This run uses the IHP SG13G2 PDK with a modified .lib file. The gates' delay, capacitance and power values were changed, so the results differ from those of the original IHP SG13G2. The other PDK files (.lef, .gds, wire RC) are unchanged.

`src/rtl/serial_subtractor.sv`:
```
// Bit-serial N-bit subtractor (a - b), LSB first, one bit per clock.
// A single borrow flop carries the borrow between cycles; start/done handshake around it.
module serial_subtractor #(
  parameter int N = 8
) (
  input  logic         clk,
  input  logic         rst,
  input  logic         start,
  input  logic [N-1:0] a,
  input  logic [N-1:0] b,
  output logic         busy,
  output logic         done,
  output logic         sbit,
  output logic [N-1:0] diff,
  output logic         borrow,
  output logic         ovf,
  output logic [1:0]   state_dbg
);

  localparam int CW = $clog2(N);
  localparam logic [CW-1:0] LAST = CW'(N - 1);

  typedef enum logic [1:0] {
    IDLE = 2'd0,
    RUN  = 2'd1,
    DONE = 2'd2
  } state_t;

  state_t         state_q, state_d;
  logic [N-1:0]   sa_q, sb_q, sr_q, sr_d;
  logic           bf_q, bf_d;
  logic [CW-1:0]  cnt_q;
  logic           a_msb_q, b_msb_q;
  logic [N-1:0]   diff_q;
  logic           borrow_q, ovf_q;
  logic           d_bit;
  logic           last_bit;

  // Full-subtractor cell on the current LSBs and the stored borrow.
  assign d_bit    = sa_q[0] ^ sb_q[0] ^ bf_q;
  assign bf_d     = (~sa_q[0] & sb_q[0]) | (~(sa_q[0] ^ sb_q[0]) & bf_q);
  assign sr_d     = {d_bit, sr_q[N-1:1]};
  assign last_bit = (cnt_q == LAST);

  always_ff @(posedge clk) begin
    if (rst) state_q <= IDLE;
    else     state_q <= state_d;
  end

  always_comb begin
    state_d = state_q;
    case (state_q)
      IDLE:    if (start) state_d = RUN;
      RUN:     if (last_bit) state_d = DONE;
      DONE:    state_d = IDLE;
      default: state_d = IDLE;
    endcase
  end

  always_comb begin
    busy = 1'b0;
    done = 1'b0;
    sbit = 1'b0;
    case (state_q)
      RUN: begin
        busy = 1'b1;
        sbit = d_bit;
      end
      DONE: begin
        busy = 1'b1;
        done = 1'b1;
      end
      default: ;
    endcase
  end

  always_ff @(posedge clk) begin
    if (rst) begin
      sa_q     <= '0;
      sb_q     <= '0;
      sr_q     <= '0;
      bf_q     <= 1'b0;
      cnt_q    <= '0;
      a_msb_q  <= 1'b0;
      b_msb_q  <= 1'b0;
      diff_q   <= '0;
      borrow_q <= 1'b0;
      ovf_q    <= 1'b0;
    end else begin
      case (state_q)
        IDLE: begin
          if (start) begin
            sa_q    <= a;
            sb_q    <= b;
            sr_q    <= '0;
            bf_q    <= 1'b0;
            cnt_q   <= '0;
            a_msb_q <= a[N-1];
            b_msb_q <= b[N-1];
          end
        end
        RUN: begin
          sa_q  <= sa_q >> 1;
          sb_q  <= sb_q >> 1;
          sr_q  <= sr_d;
          bf_q  <= bf_d;
          cnt_q <= cnt_q + CW'(1);
          // Results publish only on the last bit so they hold steady between operations.
          if (last_bit) begin
            diff_q   <= sr_d;
            borrow_q <= bf_d;
            ovf_q    <= (a_msb_q ^ b_msb_q) & (a_msb_q ^ d_bit);
          end
        end
        default: ;
      endcase
    end
  end

  assign diff      = diff_q;
  assign borrow    = borrow_q;
  assign ovf       = ovf_q;
  assign state_dbg = state_q;

endmodule

```
`config.mk`:
```
export PLATFORM = ihp-sg13g2
export DESIGN_NAME = serial_subtractor
export DESIGN_NICKNAME = d
export VERILOG_FILES = /design/src/rtl/serial_subtractor.sv
export SDC_FILE = /design/constraint.sdc
export NUM_CORES = 1
export LEC_CHECK = 0
export BUFFER_PORTS_ARGS = -buffer_cell sg13g2_buf_2
export CORE_UTILIZATION = 40
export DETAILED_ROUTE_END_ITERATION = 6
export GPL_TIMING_DRIVEN = 0
export HOLD_SLACK_MARGIN = 0.1
export LIB_FILES = /design/modified/sg13g2_stdcell_typ_1p20V_25C.lib
export MAX_ROUTING_LAYER = Metal4
export PLACE_DENSITY = 0.72
export SLEW_MARGIN = 20
export SYNTH_ARGS = -nofsm -noshare
export SYNTH_HDL_FRONTEND = slang
export SYNTH_SLANG_ARGS = --single-unit
```
`constraint.sdc`:
```
create_clock -name clk -period 1.3 [get_ports clk]
set_input_delay 0 -clock clk [delete_from_list [all_inputs] [get_ports clk]]
set_output_delay 0 -clock clk [all_outputs]
set_load 0.02 [all_outputs]
```
`ihp-sg13g2_excerpts/config.mk`:
```
# Some lines of ihp-sg13g2/config.mk
# The design's config.mk overrides what is set with ?=.
export DONT_USE_CELLS += \
sg13g2_lgcp_1 \
sg13g2_sighold \
sg13g2_slgcp_1 \
sg13g2_dfrbp_2
export IO_PLACER_V ?= Metal2
export IO_PLACER_H ?= Metal3
export CORE_MARGIN ?= 17.5
export PLACE_DENSITY ?= 0.65
export MIN_ROUTING_LAYER    ?= Metal2
export MAX_ROUTING_LAYER    ?= Metal5
```
`ihp-sg13g2_excerpts/tech.lef`:
```
# Some lines of ihp-sg13g2/lef/sg13g2_tech.lef
LAYER Metal2
  TYPE ROUTING ;
  DIRECTION VERTICAL ;
  PITCH 0.48 ;
  WIDTH 0.20 ;
END Metal2
LAYER Metal3
  TYPE ROUTING ;
  DIRECTION HORIZONTAL ;
  PITCH 0.42 ;
  WIDTH 0.20 ;
END Metal3
LAYER Metal4
  TYPE ROUTING ;
  DIRECTION VERTICAL ;
  PITCH 0.48 ;
  WIDTH 0.20 ;
END Metal4
LAYER Metal5
  TYPE ROUTING ;
  DIRECTION HORIZONTAL ;
  PITCH 0.42 ;
  WIDTH 0.20 ;
END Metal5
# Some lines of ihp-sg13g2/lef/sg13g2_stdcell.lef
SITE CoreSite
  CLASS CORE ;
  SIZE 0.48 BY 3.78 ;
END CoreSite
```
`ihp-sg13g2_excerpts/setRC.tcl`:
```
# Some lines of ihp-sg13g2/setRC.tcl
# kohm/um and pF/um, for estimates until the routed wires are extracted.
set_layer_rc -layer Metal2 -resistance 2.53519E-03 -capacitance 1.69121E-04
set_layer_rc -layer Metal3 -resistance 1.54329E-03 -capacitance 1.82832E-04
set_layer_rc -layer Metal4 -resistance 6.31424E-04 -capacitance 1.66454E-04
set_layer_rc -layer Metal5 -resistance 6.84051E-04 -capacitance 8.57431E-05
set_wire_rc -signal -resistance 2.07259E-03 -capacitance 1.73072E-04
set_wire_rc -clock -resistance 2.48603E-03 -capacitance 1.44812E-04
```
`ihp-sg13g2_excerpts/modified/cells.lib`:
```
/* modified .lib: these are not the original PDK's values */
/* An excerpt, not the whole library; the values are the modified ones that the flow read. Cells:
   for some kinds of gate, the type with the most instances after synthesis of the first run. It
   also covers part of the worst setup path after synthesis of the first run. Delay tables are given
   for some arcs of that path, cut to the rows and columns near its slews and loads. Further tables
   are examples, with their first few index points only. Everything else is left out. */
/* /design/modified/sg13g2_stdcell_typ_1p20V_25C.lib (modified) */
library (sg13g2_stdcell_typ_1p20V_25C) {
  delay_model : table_lookup;
  capacitive_load_unit (1,pf);
  leakage_power_unit : "1pW";
  time_unit : "1ns";
  voltage_unit : "1V";
  input_threshold_pct_fall : 50;
  input_threshold_pct_rise : 50;
  nom_voltage : 1.2;
  output_threshold_pct_fall : 50;
  output_threshold_pct_rise : 50;
  slew_lower_threshold_pct_fall : 20;
  slew_lower_threshold_pct_rise : 20;
  slew_upper_threshold_pct_fall : 80;
  slew_upper_threshold_pct_rise : 80;
  power_lut_template (POWER_7x7ds1) {
    variable_1 : input_transition_time;
    variable_2 : total_output_net_capacitance;
  }
  lu_table_template (TIMING_DELAY_7x7ds1) {
    variable_1 : input_net_transition;
    variable_2 : total_output_net_capacitance;
  }
  power_lut_template (passive_POWER_7x1ds1) {
    variable_1 : input_transition_time;
  }
  cell (sg13g2_a22oi_1) {
    area : 10.8486;
    cell_leakage_power : 279.119;
    pin (Y) {
      direction : "output";
      function : "!((A1*A2)+(B1*B2))";
      max_capacitance : 0.3;
      timing () {
        related_pin : "A1";
        timing_sense : negative_unate;
        timing_type : combinational;
        cell_rise (TIMING_DELAY_7x7ds1) {
          index_1 ("0.0186, 0.0966, 0.174");
          index_2 ("0.001, 0.0234");
          values ( \
            "0.0432602, 0.14844", \
            "0.0656224, 0.175085", \
            "0.0789204, 0.197263" \
          );
        }
      }
    }
    pin (A1) {
      direction : "input";
      capacitance : 0.0033519;
      rise_capacitance : 0.00332702;
      fall_capacitance : 0.00337678;
    }
    pin (A2) {
      direction : "input";
      capacitance : 0.00334335;
      rise_capacitance : 0.00339882;
      fall_capacitance : 0.00328788;
    }
    pin (B1) {
      direction : "input";
      capacitance : 0.0032809;
      rise_capacitance : 0.00342905;
      fall_capacitance : 0.00313276;
    }
    pin (B2) {
      direction : "input";
      capacitance : 0.00325662;
      rise_capacitance : 0.00332509;
      fall_capacitance : 0.00318816;
    }
  }
  cell (sg13g2_and2_2) {
    area : 10.8864;
    pin (X) {
      direction : "output";
      function : "(A*B)";
      max_capacitance : 0.6;
      timing () {
        related_pin : "B";
        timing_sense : positive_unate;
        timing_type : combinational;
        cell_rise (TIMING_DELAY_7x7ds1) {
          index_1 ("0.0186, 0.0966");
          index_2 ("0.001, 0.0468");
          values ( \
            "0.123526, 0.234832", \
            "0.17158, 0.283895" \
          );
        }
      }
    }
    pin (A) {
      direction : "input";
      capacitance : 0.00302098;
      rise_capacitance : 0.00302574;
      fall_capacitance : 0.00301621;
    }
    pin (B) {
      direction : "input";
      capacitance : 0.00303833;
      rise_capacitance : 0.00310758;
      fall_capacitance : 0.00296909;
    }
  }
  cell (sg13g2_and4_1) {
    area : 14.5152;
    cell_leakage_power : 322.047;
    pin (X) {
      direction : "output";
      function : "(A*B*C*D)";
      max_capacitance : 0.3;
      timing () {
        related_pin : "C";
        timing_sense : positive_unate;
        timing_type : combinational;
        cell_rise (TIMING_DELAY_7x7ds1) {
          index_1 ("0.0966, 0.174, 0.3294, 0.6408");
          index_2 ("0.001, 0.0234");
          values ( \
            "0.234499, 0.353909", \
            "0.265352, 0.386405", \
            "0.313929, 0.439498", \
            "0.386382, 0.519818" \
          );
        }
      }
    }
    pin (A) {
      direction : "input";
      capacitance : 0.00282003;
      rise_capacitance : 0.00280412;
      fall_capacitance : 0.00283594;
    }
    pin (B) {
      direction : "input";
      capacitance : 0.00296999;
      rise_capacitance : 0.00301101;
      fall_capacitance : 0.00292896;
    }
    pin (C) {
      direction : "input";
      capacitance : 0.00296452;
      rise_capacitance : 0.00301661;
      fall_capacitance : 0.00291242;
    }
    pin (D) {
      direction : "input";
      capacitance : 0.00297399;
      rise_capacitance : 0.00303732;
      fall_capacitance : 0.00291064;
    }
  }
  cell (sg13g2_buf_1) {
    area : 7.2576;
    cell_leakage_power : 264.761;
    pin (X) {
      direction : "output";
      function : "A";
      max_capacitance : 0.3;
    }
    pin (A) {
      direction : "input";
      capacitance : 0.00294241;
      rise_capacitance : 0.00298055;
      fall_capacitance : 0.00290427;
    }
  }
  cell (sg13g2_buf_4) {
    area : 14.5152;
    pin (X) {
      direction : "output";
      function : "A";
      max_capacitance : 1.2;
      timing () {
        related_pin : "A";
        timing_sense : positive_unate;
        timing_type : combinational;
        cell_fall (TIMING_DELAY_7x7ds1) {
          index_1 ("0.0186, 0.0966, 0.174");
          index_2 ("0.001, 0.0936");
          values ( \
            "0.081178, 0.16464", \
            "0.129799, 0.214572", \
            "0.161883, 0.249367" \
          );
        }
      }
    }
    pin (A) {
      direction : "input";
      capacitance : 0.00481279;
      rise_capacitance : 0.00501696;
      fall_capacitance : 0.00460864;
    }
  }
  cell (sg13g2_dfrbpq_1) {
    area : 48.9888;
    cell_leakage_power : 592.199;
    pin (Q) {
      direction : "output";
      function : "IQ";
      max_capacitance : 0.3;
      timing () {
        related_pin : "CLK";
        timing_sense : non_unate;
        timing_type : rising_edge;
        cell_rise (TIMING_DELAY_7x7ds1) {
          index_1 ("0.0186, 0.0966");
          index_2 ("0.0234, 0.039, 0.0648");
          values ( \
            "0.285807, 0.341685, 0.434397", \
            "0.335016, 0.391043, 0.483293" \
          );
        }
      }
    }
    pin (CLK) {
      direction : "input";
      capacitance : 0.00326822;
      rise_capacitance : 0.00350383;
      fall_capacitance : 0.00299334;
      internal_power () {
        rise_power (passive_POWER_7x1ds1) {
          index_1 ("0.0186, 0.0966, 0.174");
          values ( \
            "0.00751182, 0.00724914, 0.00726709" \
          );
        }
      }
    }
    pin (D) {
      direction : "input";
      capacitance : 0.00167515;
      rise_capacitance : 0.00166325;
      fall_capacitance : 0.00168707;
    }
    pin (RESET_B) {
      direction : "input";
      capacitance : 0.00600226;
      rise_capacitance : 0.00601398;
      fall_capacitance : 0.00599249;
    }
    ff (IQ,IQN) {
      clear : "RESET_B'";
      clocked_on : "CLK";
      next_state : "D";
    }
  }
  cell (sg13g2_inv_1) {
    area : 5.4432;
    cell_leakage_power : 69.9336;
    pin (Y) {
      direction : "output";
      function : "!(A)";
      max_capacitance : 0.3;
      timing () {
        related_pin : "A";
        timing_sense : negative_unate;
        timing_type : combinational;
        cell_rise (TIMING_DELAY_7x7ds1) {
          index_1 ("0.0186, 0.0966, 0.174");
          index_2 ("0.001, 0.0234");
          values ( \
            "0.0255002, 0.105272", \
            "0.0493934, 0.15795", \
            "0.0613295, 0.199677" \
          );
        }
      }
    }
    pin (A) {
      direction : "input";
      capacitance : 0.00387106;
      rise_capacitance : 0.00394092;
      fall_capacitance : 0.00380121;
    }
  }
  cell (sg13g2_mux2_1) {
    area : 18.144;
    cell_leakage_power : 495.141;
    pin (X) {
      direction : "output";
      function : "(!S*A0)+(S*A1)";
      max_capacitance : 0.3;
      timing () {
        related_pin : "A0";
        timing_sense : positive_unate;
        timing_type : combinational;
        cell_rise (TIMING_DELAY_7x7ds1) {
          index_1 ("0.0186, 0.0966");
          index_2 ("0.001, 0.0234, 0.039");
          values ( \
            "0.0863164, 0.163473, 0.211971", \
            "0.125117, 0.202637, 0.251241" \
          );
        }
      }
      internal_power () {
        related_pin : "S";
        rise_power (POWER_7x7ds1) {
          index_1 ("0.0186, 0.0966, 0.174");
          index_2 ("0.001, 0.0234, 0.039");
          values ( \
            "0.00916754, 0.00955194, 0.00957972", \
            "0.00907528, 0.0094402, 0.00949918", \
            "0.00904377, 0.00933718, 0.00939939" \
          );
        }
      }
    }
    pin (A0) {
      direction : "input";
      capacitance : 0.00347569;
      rise_capacitance : 0.00352876;
      fall_capacitance : 0.0034226;
    }
    pin (A1) {
      direction : "input";
      capacitance : 0.00360576;
      rise_capacitance : 0.00365862;
      fall_capacitance : 0.0035529;
    }
    pin (S) {
      direction : "input";
      capacitance : 0.00631289;
      rise_capacitance : 0.00637074;
      fall_capacitance : 0.00625504;
    }
  }
  cell (sg13g2_nand2_1) {
    area : 7.2576;
    cell_leakage_power : 133.243;
    pin (Y) {
      direction : "output";
      function : "!(A*B)";
      max_capacitance : 0.3;
    }
    pin (A) {
      direction : "input";
      capacitance : 0.00366513;
      rise_capacitance : 0.0037181;
      fall_capacitance : 0.00361216;
    }
    pin (B) {
      direction : "input";
      capacitance : 0.00378221;
      rise_capacitance : 0.00393196;
      fall_capacitance : 0.00363245;
    }
  }
  cell (sg13g2_nand2b_2) {
    area : 14.5152;
    pin (Y) {
      direction : "output";
      function : "!(!A_N*B)";
      max_capacitance : 0.6;
      timing () {
        related_pin : "B";
        timing_sense : negative_unate;
        timing_type : combinational;
        cell_fall (TIMING_DELAY_7x7ds1) {
          index_1 ("0.0186, 0.0966");
          index_2 ("0.001, 0.0468, 0.078");
          values ( \
            "0.0274965, 0.129096, 0.195818", \
            "0.0485484, 0.170376, 0.237851" \
          );
        }
      }
    }
    pin (A_N) {
      direction : "input";
      capacitance : 0.00279359;
      rise_capacitance : 0.00283475;
      fall_capacitance : 0.00275245;
    }
    pin (B) {
      direction : "input";
      capacitance : 0.00713189;
      rise_capacitance : 0.00724964;
      fall_capacitance : 0.00701413;
    }
  }
  cell (sg13g2_nor2_1) {
    area : 7.2576;
    cell_leakage_power : 117.751;
    pin (Y) {
      direction : "output";
      function : "!(A+B)";
      max_capacitance : 0.3;
      timing () {
        related_pin : "A";
        timing_sense : negative_unate;
        timing_type : combinational;
        cell_rise (TIMING_DELAY_7x7ds1) {
          index_1 ("0.0186, 0.0966");
          index_2 ("0.001, 0.0234, 0.039");
          values ( \
            "0.0331388, 0.136604, 0.20753", \
            "0.0518324, 0.161192, 0.232356" \
          );
        }
      }
      internal_power () {
        related_pin : "B";
        rise_power (POWER_7x7ds1) {
          index_1 ("0.0186, 0.0966, 0.174");
          index_2 ("0.001, 0.0234");
          values ( \
            "0.00178203, 0.00211535", \
            "0.00171549, 0.00191327", \
            "0.00183842, 0.00189563" \
          );
        }
      }
    }
    pin (A) {
      direction : "input";
      capacitance : 0.00328393;
      rise_capacitance : 0.00325315;
      fall_capacitance : 0.00331471;
    }
    pin (B) {
      direction : "input";
      capacitance : 0.00315258;
      rise_capacitance : 0.00323219;
      fall_capacitance : 0.00307297;
    }
  }
  cell (sg13g2_o21ai_1) {
    area : 9.072;
    cell_leakage_power : 259.612;
    pin (Y) {
      direction : "output";
      function : "!((A1+A2)*B1)";
      max_capacitance : 0.3;
      timing () {
        related_pin : "A1";
        timing_sense : negative_unate;
        timing_type : combinational;
        cell_rise (TIMING_DELAY_7x7ds1) {
          index_1 ("0.0186, 0.0966");
          index_2 ("0.001, 0.0234");
          values ( \
            "0.0621626, 0.207973", \
            "0.0886739, 0.23811" \
          );
        }
      }
    }
    pin (A1) {
      direction : "input";
      capacitance : 0.00475389;
      rise_capacitance : 0.00488449;
      fall_capacitance : 0.00462328;
    }
    pin (A2) {
      direction : "input";
      capacitance : 0.00471025;
      rise_capacitance : 0.00497383;
      fall_capacitance : 0.00444666;
    }
    pin (B1) {
      direction : "input";
      capacitance : 0.00452558;
      rise_capacitance : 0.00465246;
      fall_capacitance : 0.00439869;
    }
  }
  cell (sg13g2_or2_1) {
    area : 9.072;
    cell_leakage_power : 187.279;
    pin (X) {
      direction : "output";
      function : "(A+B)";
      max_capacitance : 0.3;
      timing () {
        related_pin : "A";
        timing_sense : positive_unate;
        timing_type : combinational;
        cell_rise (TIMING_DELAY_7x7ds1) {
          index_1 ("0.0186, 0.0966, 0.174");
          index_2 ("0.001, 0.0234, 0.039");
          values ( \
            "0.0501664, 0.108883, 0.147539", \
            "0.0832421, 0.142425, 0.181127", \
            "0.104572, 0.164529, 0.203195" \
          );
        }
      }
    }
    pin (A) {
      direction : "input";
      capacitance : 0.00281437;
      rise_capacitance : 0.0028036;
      fall_capacitance : 0.00282514;
    }
    pin (B) {
      direction : "input";
      capacitance : 0.00261872;
      rise_capacitance : 0.00267781;
      fall_capacitance : 0.00255961;
    }
  }
  cell (sg13g2_tiehi) {
    area : 7.2576;
    cell_leakage_power : 126.584;
    pin (L_HI) {
      direction : "output";
      function : "1";
    }
  }
  cell (sg13g2_xnor2_1) {
    area : 14.5152;
    cell_leakage_power : 407.063;
    pin (Y) {
      direction : "output";
      function : "!(A^B)";
      max_capacitance : 0.3;
      timing () {
        related_pin : "A";
        timing_sense : non_unate;
        timing_type : combinational;
        cell_rise (TIMING_DELAY_7x7ds1) {
          index_1 ("0.0186, 0.0966, 0.174");
          index_2 ("0.001, 0.0234");
          values ( \
            "0.0805062, 0.275894", \
            "0.121268, 0.323503", \
            "0.14659, 0.364623" \
          );
        }
      }
    }
    pin (A) {
      direction : "input";
      capacitance : 0.00770185;
      rise_capacitance : 0.00774732;
      fall_capacitance : 0.00765638;
    }
    pin (B) {
      direction : "input";
      capacitance : 0.00697098;
      rise_capacitance : 0.00700017;
      fall_capacitance : 0.0069418;
    }
  }
}
```
# results with the modified .lib
# Yosys cells after proc, flatten, opt, wreduce, memory -nomap -nowiden
# Cells that the tools add are included.
dict set report totals {
  reg_bits 42
  latch_bits 0
  ram_bits 0
  mem_bits_ro 0
  in_bits 19
  output_inout_bits 15
  wordCells 50
  memories 0
}
dict set report classes {
  addsub 1
  mul 0
  n_div 0
  order_cmp 0
  n_eq_ne 5
  shift 0
  muxes 16
  n_bitwise 10
  n_reduce_logical 7
}
# op n
set op_table {}
lappend op_table {{$pmux 8 s2} 3}
lappend op_table {{$mux 8} 3}
lappend op_table {{$reduce_and 2->1} 4}
lappend op_table {{$pmux 3 s2} 1}
lappend op_table {{$mux 1} 4}
lappend op_table {{$mux 2} 2}
lappend op_table {{$ne 2x2->1 const B} 2}
lappend op_table {{$pmux 2 s2} 1}
lappend op_table {{$xor 1x1->1} 4}
lappend op_table {{$add 3x1->3 const B} 1}
lappend op_table {{$and 1x1->1} 3}
lappend op_table {{$eq 3x3->1 const B} 1}
lappend op_table {{$mux 3} 1}
lappend op_table {{$eq 2x1->1 const B} 1}
lappend op_table {{$eq 2x2->1 const B} 1}
lappend op_table {{$logic_not 2->1} 1}
lappend op_table {{$not 1->1} 2}
lappend op_table {{$pmux 1 s2} 1}
lappend op_table {{$reduce_bool 2->1} 1}
lappend op_table {{$reduce_or 2->1} 1}
lappend op_table {{$or 1x1->1} 1}

# Depth between registers and ports, before layout
# Gate-level depths: netlist of the first run.
dict set report depth {
  depth_word 5
  mapped_depth 6
  mapped_depth_nobuf 4
}

# Worst setup path before layout of the first run
# No wires, ideal clock.
dict set report synth_timing {
  path_type {register to register}
  startpoint {register state_q[0] (netlist: state_dbg[0])}
  endpoint {register ovf_q (netlist: ovf)}
  setup_ns 0.163
  arrival_ns 1.128
  t_required_ns 1.137
  setup_slack_ns 0.009
  stages_incl_launch_ff 6
  path_buffers 1
  synth_period_minus_slack_ns 1.291
  path_cell_list {dfrbpq_1 and4_1 and2_2 nand2b_2 buf_4 o21ai_1}
}
dict set report synth_between {
  elab_chain_cells 2
}
# element line
set synth_lines {}
lappend synth_lines {{start, declared} 29} ;# state_t state_q, state_d;
lappend synth_lines {{start signal, assigned} 47} ;# else state_q <= state_d;
lappend synth_lines {{$eq 2x1->1} 90} ;# case (state_q)
lappend synth_lines {{$reduce_and 2->1 (no line)} n/a}
lappend synth_lines {{end signal, assigned} 112} ;# ovf_q <= (a_msb_q ^ b_msb_q) & (a_msb_q ^ d_bit);
lappend synth_lines {{end, declared} 35} ;# logic borrow_q, ovf_q;
# No other way between the ends.
# A chain may end at the register's enable or synchronous reset.

# Worst setup path in the final report of the first run
dict set report layout_timing {
  startpoint {register bf_q}
  endpoint {register ovf_q (netlist: ovf)}
}
dict set report layout_between {
  elab_chain_cells 3
}
# element line
set layout_lines {}
lappend layout_lines {{start, declared} 31} ;# logic bf_q, bf_d;
lappend layout_lines {{start signal, assigned} 82} ;# bf_q <= 1'b0;
lappend layout_lines {{start signal, assigned} 96} ;# bf_q <= 1'b0;
lappend layout_lines {{start signal, assigned} 106} ;# bf_q <= bf_d;
lappend layout_lines {{$xor 1x1->1} 40} ;# assign d_bit = sa_q[0] ^ sb_q[0] ^ bf_q;
lappend layout_lines {{$xor 1x1->1} 112}
lappend layout_lines {{$and 1x1->1} 112}
# No other way between the ends.

# Use of the excerpt's cells after synthesis of the first run
# lib_cell n area_um2
set synth_cells_by_type {}
lappend synth_cells_by_type {nor2_1 42 304.8}
lappend synth_cells_by_type {dfrbpq_1 41 2008.5}
lappend synth_cells_by_type {mux2_1 17 308.4}
lappend synth_cells_by_type {o21ai_1 14 127.0}
lappend synth_cells_by_type {nand2_1 14 101.6}
lappend synth_cells_by_type {inv_1 12 65.3}
lappend synth_cells_by_type {a22oi_1 10 108.5}
lappend synth_cells_by_type {buf_1 4 29.0}
lappend synth_cells_by_type {buf_4 3 43.5}
lappend synth_cells_by_type {and4_1 1 14.5}
lappend synth_cells_by_type {nand2b_2 1 14.5}
lappend synth_cells_by_type {xnor2_1 1 14.5}
lappend synth_cells_by_type {and2_2 1 10.9}
lappend synth_cells_by_type {or2_1 1 9.1}
lappend synth_cells_by_type {tiehi 1 7.3}
lappend synth_cells_by_type {{other types (10)} 41 397.4}
lappend synth_cells_by_type {{all cells} 204 3564.9}

# Worst setup path after synthesis of the first run, arc by arc
# No wires, ideal clock.
dict set report synth_path_start {
  path_type {register to register}
  launch_clock_arrival_ns 0.0000
}
# lib_cell pins edges input_transition_ns load_cap_pF arc_delay_ns
set synth_arcs {}
lappend synth_arcs {dfrbpq_1 {CLK to Q} {rise to rise} 0.0000 0.0383 0.3275}
lappend synth_arcs {and4_1 {C to X} {rise to rise} 0.2102 0.0097 0.3239}
lappend synth_arcs {and2_2 {B to X} {rise to rise} 0.0950 0.0168 0.2095}
lappend synth_arcs {nand2b_2 {B to Y} {rise to fall} 0.0795 0.0046 0.0532}
lappend synth_arcs {buf_4 {A to X} {fall to fall} 0.0381 0.0440 0.1322}
lappend synth_arcs {o21ai_1 {A1 to Y} {fall to rise} 0.0625 0.0017 0.0815}
dict set report synth_capture {
  arrival_ns 1.1278
  t_required_ns 1.1367
  setup_slack_ns 0.0090
}

# results with the modified .lib
==> impl_metrics.yaml, run 1 <==
finish:
  final_cell_mix: "buf_2 (48), tiehi (41), dfrbpq_1 (35), nor2_1 (30), buf_1 (27)"
  layout_commonest_cell: "buf_2"
  n_fill_cell: 428
  postLayoutCoreUtil: 0.6259
  final_layout_size_suffix_gt1_frac: 0.3086
  diodes: 0
  fin_nets: 364
  area_growth_pct: 49.82
  final_cells: 350
  final_cell_area_mm2: 0.005342
synthesis:
  synth_cell_types: 25
  postSynthAreaPerCell_um2: 17.48
  ys_seq_elements: 41
  syn-instance-count: 204
  syn_area_mm2: 0.003565
  ys_seq_area_frac: 0.5634
  ys_warn_count: 1
pwr:
  p_seq_frac: 0.593
  swShare: 0.2591
  p_int_mw: 1.522
  vdd_drop_max_mv: 3.322
  combPwrFrac: 0.149
  powerDensity_mw_per_mm2: 384.6
  power_frac_clock: 0.258
  fin_total_pwr_mw: 2.054
  p_sw_mw: 0.5322
  power.leakage_nw: 500.8
sta:
  whs_ps: 365.4
  period_needed_ps: 1412
  setup_viol: 21
  max_freq_mhz: 708.0
  slew_headroom: 0.8621
  clock_skew_ps: 5.876
  worst_slew_pin_slew_ps: 345.9
  hold_violations: 0
  drv_slew: 0
  finalCritPeriodShare: 1.087
  setup_tns_ps: -923.8
  drv_fanout: 0
  layout_setup_ws_ps: -112.5
  rsz0062_at_grt: "yes"
hold_path:
  hold_path_depth: 2
  hp-start: "diff[0]"
  whs_endpoint: "diff[0]"
  worstHoldPathType: "reg -> reg"
run_status:
  violations: "setup timing"
  status: "finished with violations"
run:
  cap_violations: 0
clock_tree:
  cts_tree: "done"
  numCtsBuffers: 9
  clkLatencyLatePin_ps: 340
  cts_root_buf: "buf_4"
  htreeDepth: 3
  clk_path_buf_depth: 2
  cts.sinks: 41
  clk_pin_slew_ps: 60
routing:
  wl_metal4_um: 189
  vias_per_cell: 5.111
  wl_per_cell_um: 20.17
  dr_wl_metal3_um: 2874
  drtAntennaViolNets: 0
  drt_iter0_markers: 139
  routedLengthmetal2_um: 3996
  wirelength_um: 7060
  dr.pass1.iters: 4
  dr_total_vias: 1789
  drc: 0
floorplanning:
  dieArea_mm2: 0.01675
  die_y_um: 129.4
  core_mm2: 0.008535
  start_util: 0.4177
  die_x_um: 129.4
  io_pins: 34
  nWellTaps: 0
  core.rowCount: 24
worst_setup_path:
  r2r_cells: 6
  ff2ff_setup_slack_ps: -110
  crit_arrival_ps: 1600
  criticalPathCategory: "reg -> reg"
  worst_setup_path_start_kind: "flip-flop"
  required_ps: 1490
  cp_max_fo: 2
  critPathCaptureType: "flip-flop"
  worst_r2r_endpoint: "ovf"
  rr_startpoint: "bf_q"
placed_design:
  place_inst: 289
  io_buffers: 33
  dp_worst_setup_slack_ps: -480.5
  place.gp.congestion: 0.5795
  placed_area_mm2: 0.004242
  post-dp-hpwl_um: 4813
global_route:
  grt_max_degree: 9
  grt_pass1_wl_um: 11100
  antenna_found_initial: 0
  grt-ovfl-total: 0
  grt_use_total: 0.08576
  grt_pass1_vias: 1812
power by group through the flow:
stage	Clock, mW	Combinational [mW]	Sequential, mW
2_1_floorplan	0	0.147	1.23
3_3_place_gp	0	0.190	1.24
3_5_place_dp	0	0.201	1.24
4_1_cts	0.544	0.253	1.22
5_1_grt	0.605	0.337	1.22
6_report	0.531	0.306	1.22
final cells by class:
type | count | area [um^2] | share of cell area
Buffer | 7 | 87.09 | 0.01630
Tie cell | 41 | 297.6 | 0.05571
Timing Repair Buffer | 93 | 1143 | 0.2140
Multi-Input combinational cell | 140 | 1520 | 0.2846
Sequential cell | 41 | 2019 | 0.3781
Inverter | 12 | 79.83 | 0.01495
Clock buffer | 16 | 194.1 | 0.03635
Yosys cell counts:
cell | number | area share
nor2b_1 | 5 | 0.013
or2_1 | 1 | 0.0025
and4_1 | 1 | 0.0041
xnor2_1 | 1 | 0.0041
o21ai_1 | 14 | 0.036
dfrbpq_1 | 41 | 0.56
mux2_1 | 17 | 0.087
and2_1 | 1 | 0.0025
buf_8 | 1 | 0.0066
inv_1 | 12 | 0.018
and2_2 | 1 | 0.0031
nand2_1 | 14 | 0.029
buf_1 | 4 | 0.0081
tiehi | 1 | 0.0020
nand2b_1 | 6 | 0.015
buf_4 | 3 | 0.012
xor2_1 | 1 | 0.0041
nor4_1 | 1 | 0.0031
a22oi_1 | 10 | 0.030
a21oi_1 | 8 | 0.020
nor2_1 | 42 | 0.086
a21o_1 | 1 | 0.0036
nand2b_2 | 1 | 0.0041
buf_2 | 2 | 0.0051
nor3_1 | 15 | 0.038
per-layer routing:
| metal | global-route usage | share of wire |
|---|---|---|
| Metal4 | 0.001430 | 0.027 |
| Metal5 | - | 0 |
| Metal3 | 0.09077 | 0.41 |
| Metal2 | 0.1636 | 0.57 |
worst max-delay path by stage:
stage	slack (ps)	cells past startpoint	start	endpoint
6_report	-110	6	bf_q	ovf
4_1_cts	-50	5	sa_q[0]	sbit
2_1_floorplan	9	5	state_dbg[0]	ovf
3_3_place_gp	-110	5	state_dbg[1]	sb_q[4]
5_1_grt	-180	5	sa_q[0]	sbit
3_5_place_dp	-480	7	state_dbg[0]	sa_q[5]
what timing repair did:
action,in CTS,in global routing
hold endpoints to repair,22,0
setup buffers,21,13
hold buffers,18,0
endpoints found under the setup margin,38,35
pin swaps,6,27
resized for setup,33,42
registers in the layout (all words and copies together) (netlist names):
signal     count
sr_q           7
b_msb_q        1
a_msb_q        1
borrow         1
diff           8
state_dbg      2
ovf            1
sb_q           8
sa_q           8
cnt_q          3
bf_q           1
worst max-delay path, stage by stage, from the launching register on:
cell and delay, ps:
dfrbpq_2 270, xor2_1 240, xnor2_1 230, buf_1 150, buf_2 110, mux2_1 180, o21ai_1 70
kinds of logic (layout without fill, tap and decap cells):
group / Yosys count / count (layout) / synth area share
AO/OA/AOI/OAI: 33 / 33 / 0.08998
XOR/XNOR: 2 / 2 / 0.008143
buffers and inverters: 22 / 128 / 0.05039
flip-flops: 41 / 41 / 0.5634
multiplexers: 17 / 17 / 0.08652
other: 1 / 41 / 0.002036
AND/OR/NAND/NOR: 88 / 88 / 0.1995
No activity file was read; power rests on OpenSTA's default activity.
==> run 2: changes to the inputs <==
- CORE_UTILIZATION: 40 -> 36
- PLACE_DENSITY: 0.72 -> 0.67
# results with the modified .lib
==> impl_metrics.yaml, run 2 (same netlist as run 1, synthesis figures left out) <==
sta:
  slew_headroom: 0.8659
  finalCritPeriodShare: 1.059
  period_needed_ps: 1376
  drv_slew: 0
  rsz0062_at_grt: "yes"
  layout_setup_ws_ps: -76.29
  clock_skew_ps: 7.054
  drv_fanout: 0
  max_freq_mhz: 726.6
  setup_tns_ps: -130.3
  hold_violations: 0
  setup_viol: 2
  worst_slew_pin_slew_ps: 336.2
worst_setup_path:
  criticalPathCategory: "reg -> out"
  worst_setup_path_start_kind: "flip-flop"
  critPathCaptureType: "output port"
  worstPathCellList: "xor2_1, xnor2_1, nand2b_2, inv_2, buf_8"
  slowest_delay_ps: 280
  required_ps: 1300
  cp_max_fo: 3
  crit_slowest_cell: "dfrbpq_2"
  crit_arrival_ps: 1380
clock_tree:
  clkLatencyLatePin_ps: 340
  cts_root_buf: "buf_4"
  htreeDepth: 3
  cts_tree: "done"
  numCtsBuffers: 9
  clk_path_buf_depth: 2
  clk_pin_slew_ps: 70
  cts.sinks: 41
placed_design:
  post-dp-hpwl_um: 4918
  dp_worst_setup_slack_ps: -535.4
  placed_area_mm2: 0.004242
  place.gp.congestion: 0.5719
  place_inst: 289
  io_buffers: 33
finish:
  final_cells: 343
  diodes: 0
  layout_commonest_cell: "buf_2"
  final_cell_mix: "buf_2 (45), tiehi (41), nor2_1 (38), dfrbpq_1 (34), buf_1 (25)"
  final_cell_area_mm2: 0.005144
  fin_nets: 357
  area_growth_pct: 44.27
  final_layout_size_suffix_gt1_frac: 0.2741
  postLayoutCoreUtil: 0.5505
floorplanning:
  core.rowCount: 25
  die_x_um: 134.5
  core_mm2: 0.009344
  nWellTaps: 0
  die_y_um: 134.5
  start_util: 0.3816
  dieArea_mm2: 0.01809
  io_pins: 34
pwr:
  powerDensity_mw_per_mm2: 393.6
  power.leakage_nw: 618.5
  vdd_drop_max_mv: 9.033
routing:
  drtAntennaViolNets: 0
  dr_total_vias: 1747
  dr_wl_metal3_um: 2954
  dr.pass1.iters: 4
  wirelength_um: 6768
  vias_per_cell: 5.093
  wl_per_cell_um: 19.73
  drt_iter0_markers: 89
  drc: 0
  wl_metal4_um: 231
  routedLengthmetal2_um: 3582
global_route:
  grt_pass1_wl_um: 11040
  grt_pass1_vias: 1797
  antenna_found_initial: 0
  grt_use_total: 0.07745
  grt_max_degree: 9
  grt-ovfl-total: 0
run_status:
  violations: "setup timing"
  status: "finished with violations"
hold_path:
  worstHoldPathType: "in -> reg"
run:
  cap_violations: 0
## run 2: cell types whose count changed in the layout (fill, tap and decap cells not counted), sizes merged
cell  delta
buf      -7
## run 2: layout make-up
| class | instances | area (um^2) |
|---|---|---|
| plain buffers | 7 | 87.09 |
| clock buffers | 16 | 194.1 |
| fillers | 526 | 4200 |
| inverters | 12 | 81.65 |
| multi-input cells | 140 | 1464 |
| flip-flops and latches | 41 | 2021 |
| tie cells | 41 | 297.6 |
| repair buffers | 86 | 997.9 |
## run 2: path summary, 6_finish.rpt
check,startpoint,to,slack [ps],cells past startpoint
hold reg to reg,diff[1],diff[1],360,2
hold / removal,rst,cnt_q[2],340,3
setup / recovery,bf_q,sbit,-80,5
setup reg to reg,bf_q,ovf,-50,5
## run 2: where the power goes
| group | switching [mW] | internal (mW) | total (mW) |
|---|---|---|---|
| Sequential | 0.0231 | 1.19 | 1.22 |
| Clock | 0.339 | 0.192 | 0.532 |
| Combinational | 0.155 | 0.121 | 0.276 |
| Total | 0.517 | 1.51 | 2.02 |
## run 2: metrics by stage
stage | hold slack, ps | total power [mW]
6_report | 340.9 | 2.024
5_1_grt | 350.2 | 2.130
4_1_cts | 347.8 | 2.032
3_5_place_dp | 211.5 | 1.439
3_3_place_gp | 212.2 | 1.427
2_1_floorplan | 65.79 | 1.378
## run 2: critical path: cells and delay by family (launching register included)
family                 cells  cell delay (ps)
XOR/XNOR                   2              440
buffers and inverters      2              150
flip-flops                 1              280
AND/OR/NAND/NOR            1              160
## run 2: layer usage
layer   vias to the layer above  track usage  share of wire
Metal2                      754       0.1420           0.53
Metal3                       36      0.08712           0.44
Metal1                      957            -              -
Metal5                        -            -              0
Metal4                        0    0.0002596          0.034
## run 2: repair_timing
action                                  CTS  global route
pin swaps                                 9             5
endpoints found under the setup margin   39            36
hold endpoints to repair                 23             0
hold buffers                             18             0
resized for setup                        48            13
setup buffers                            20             6
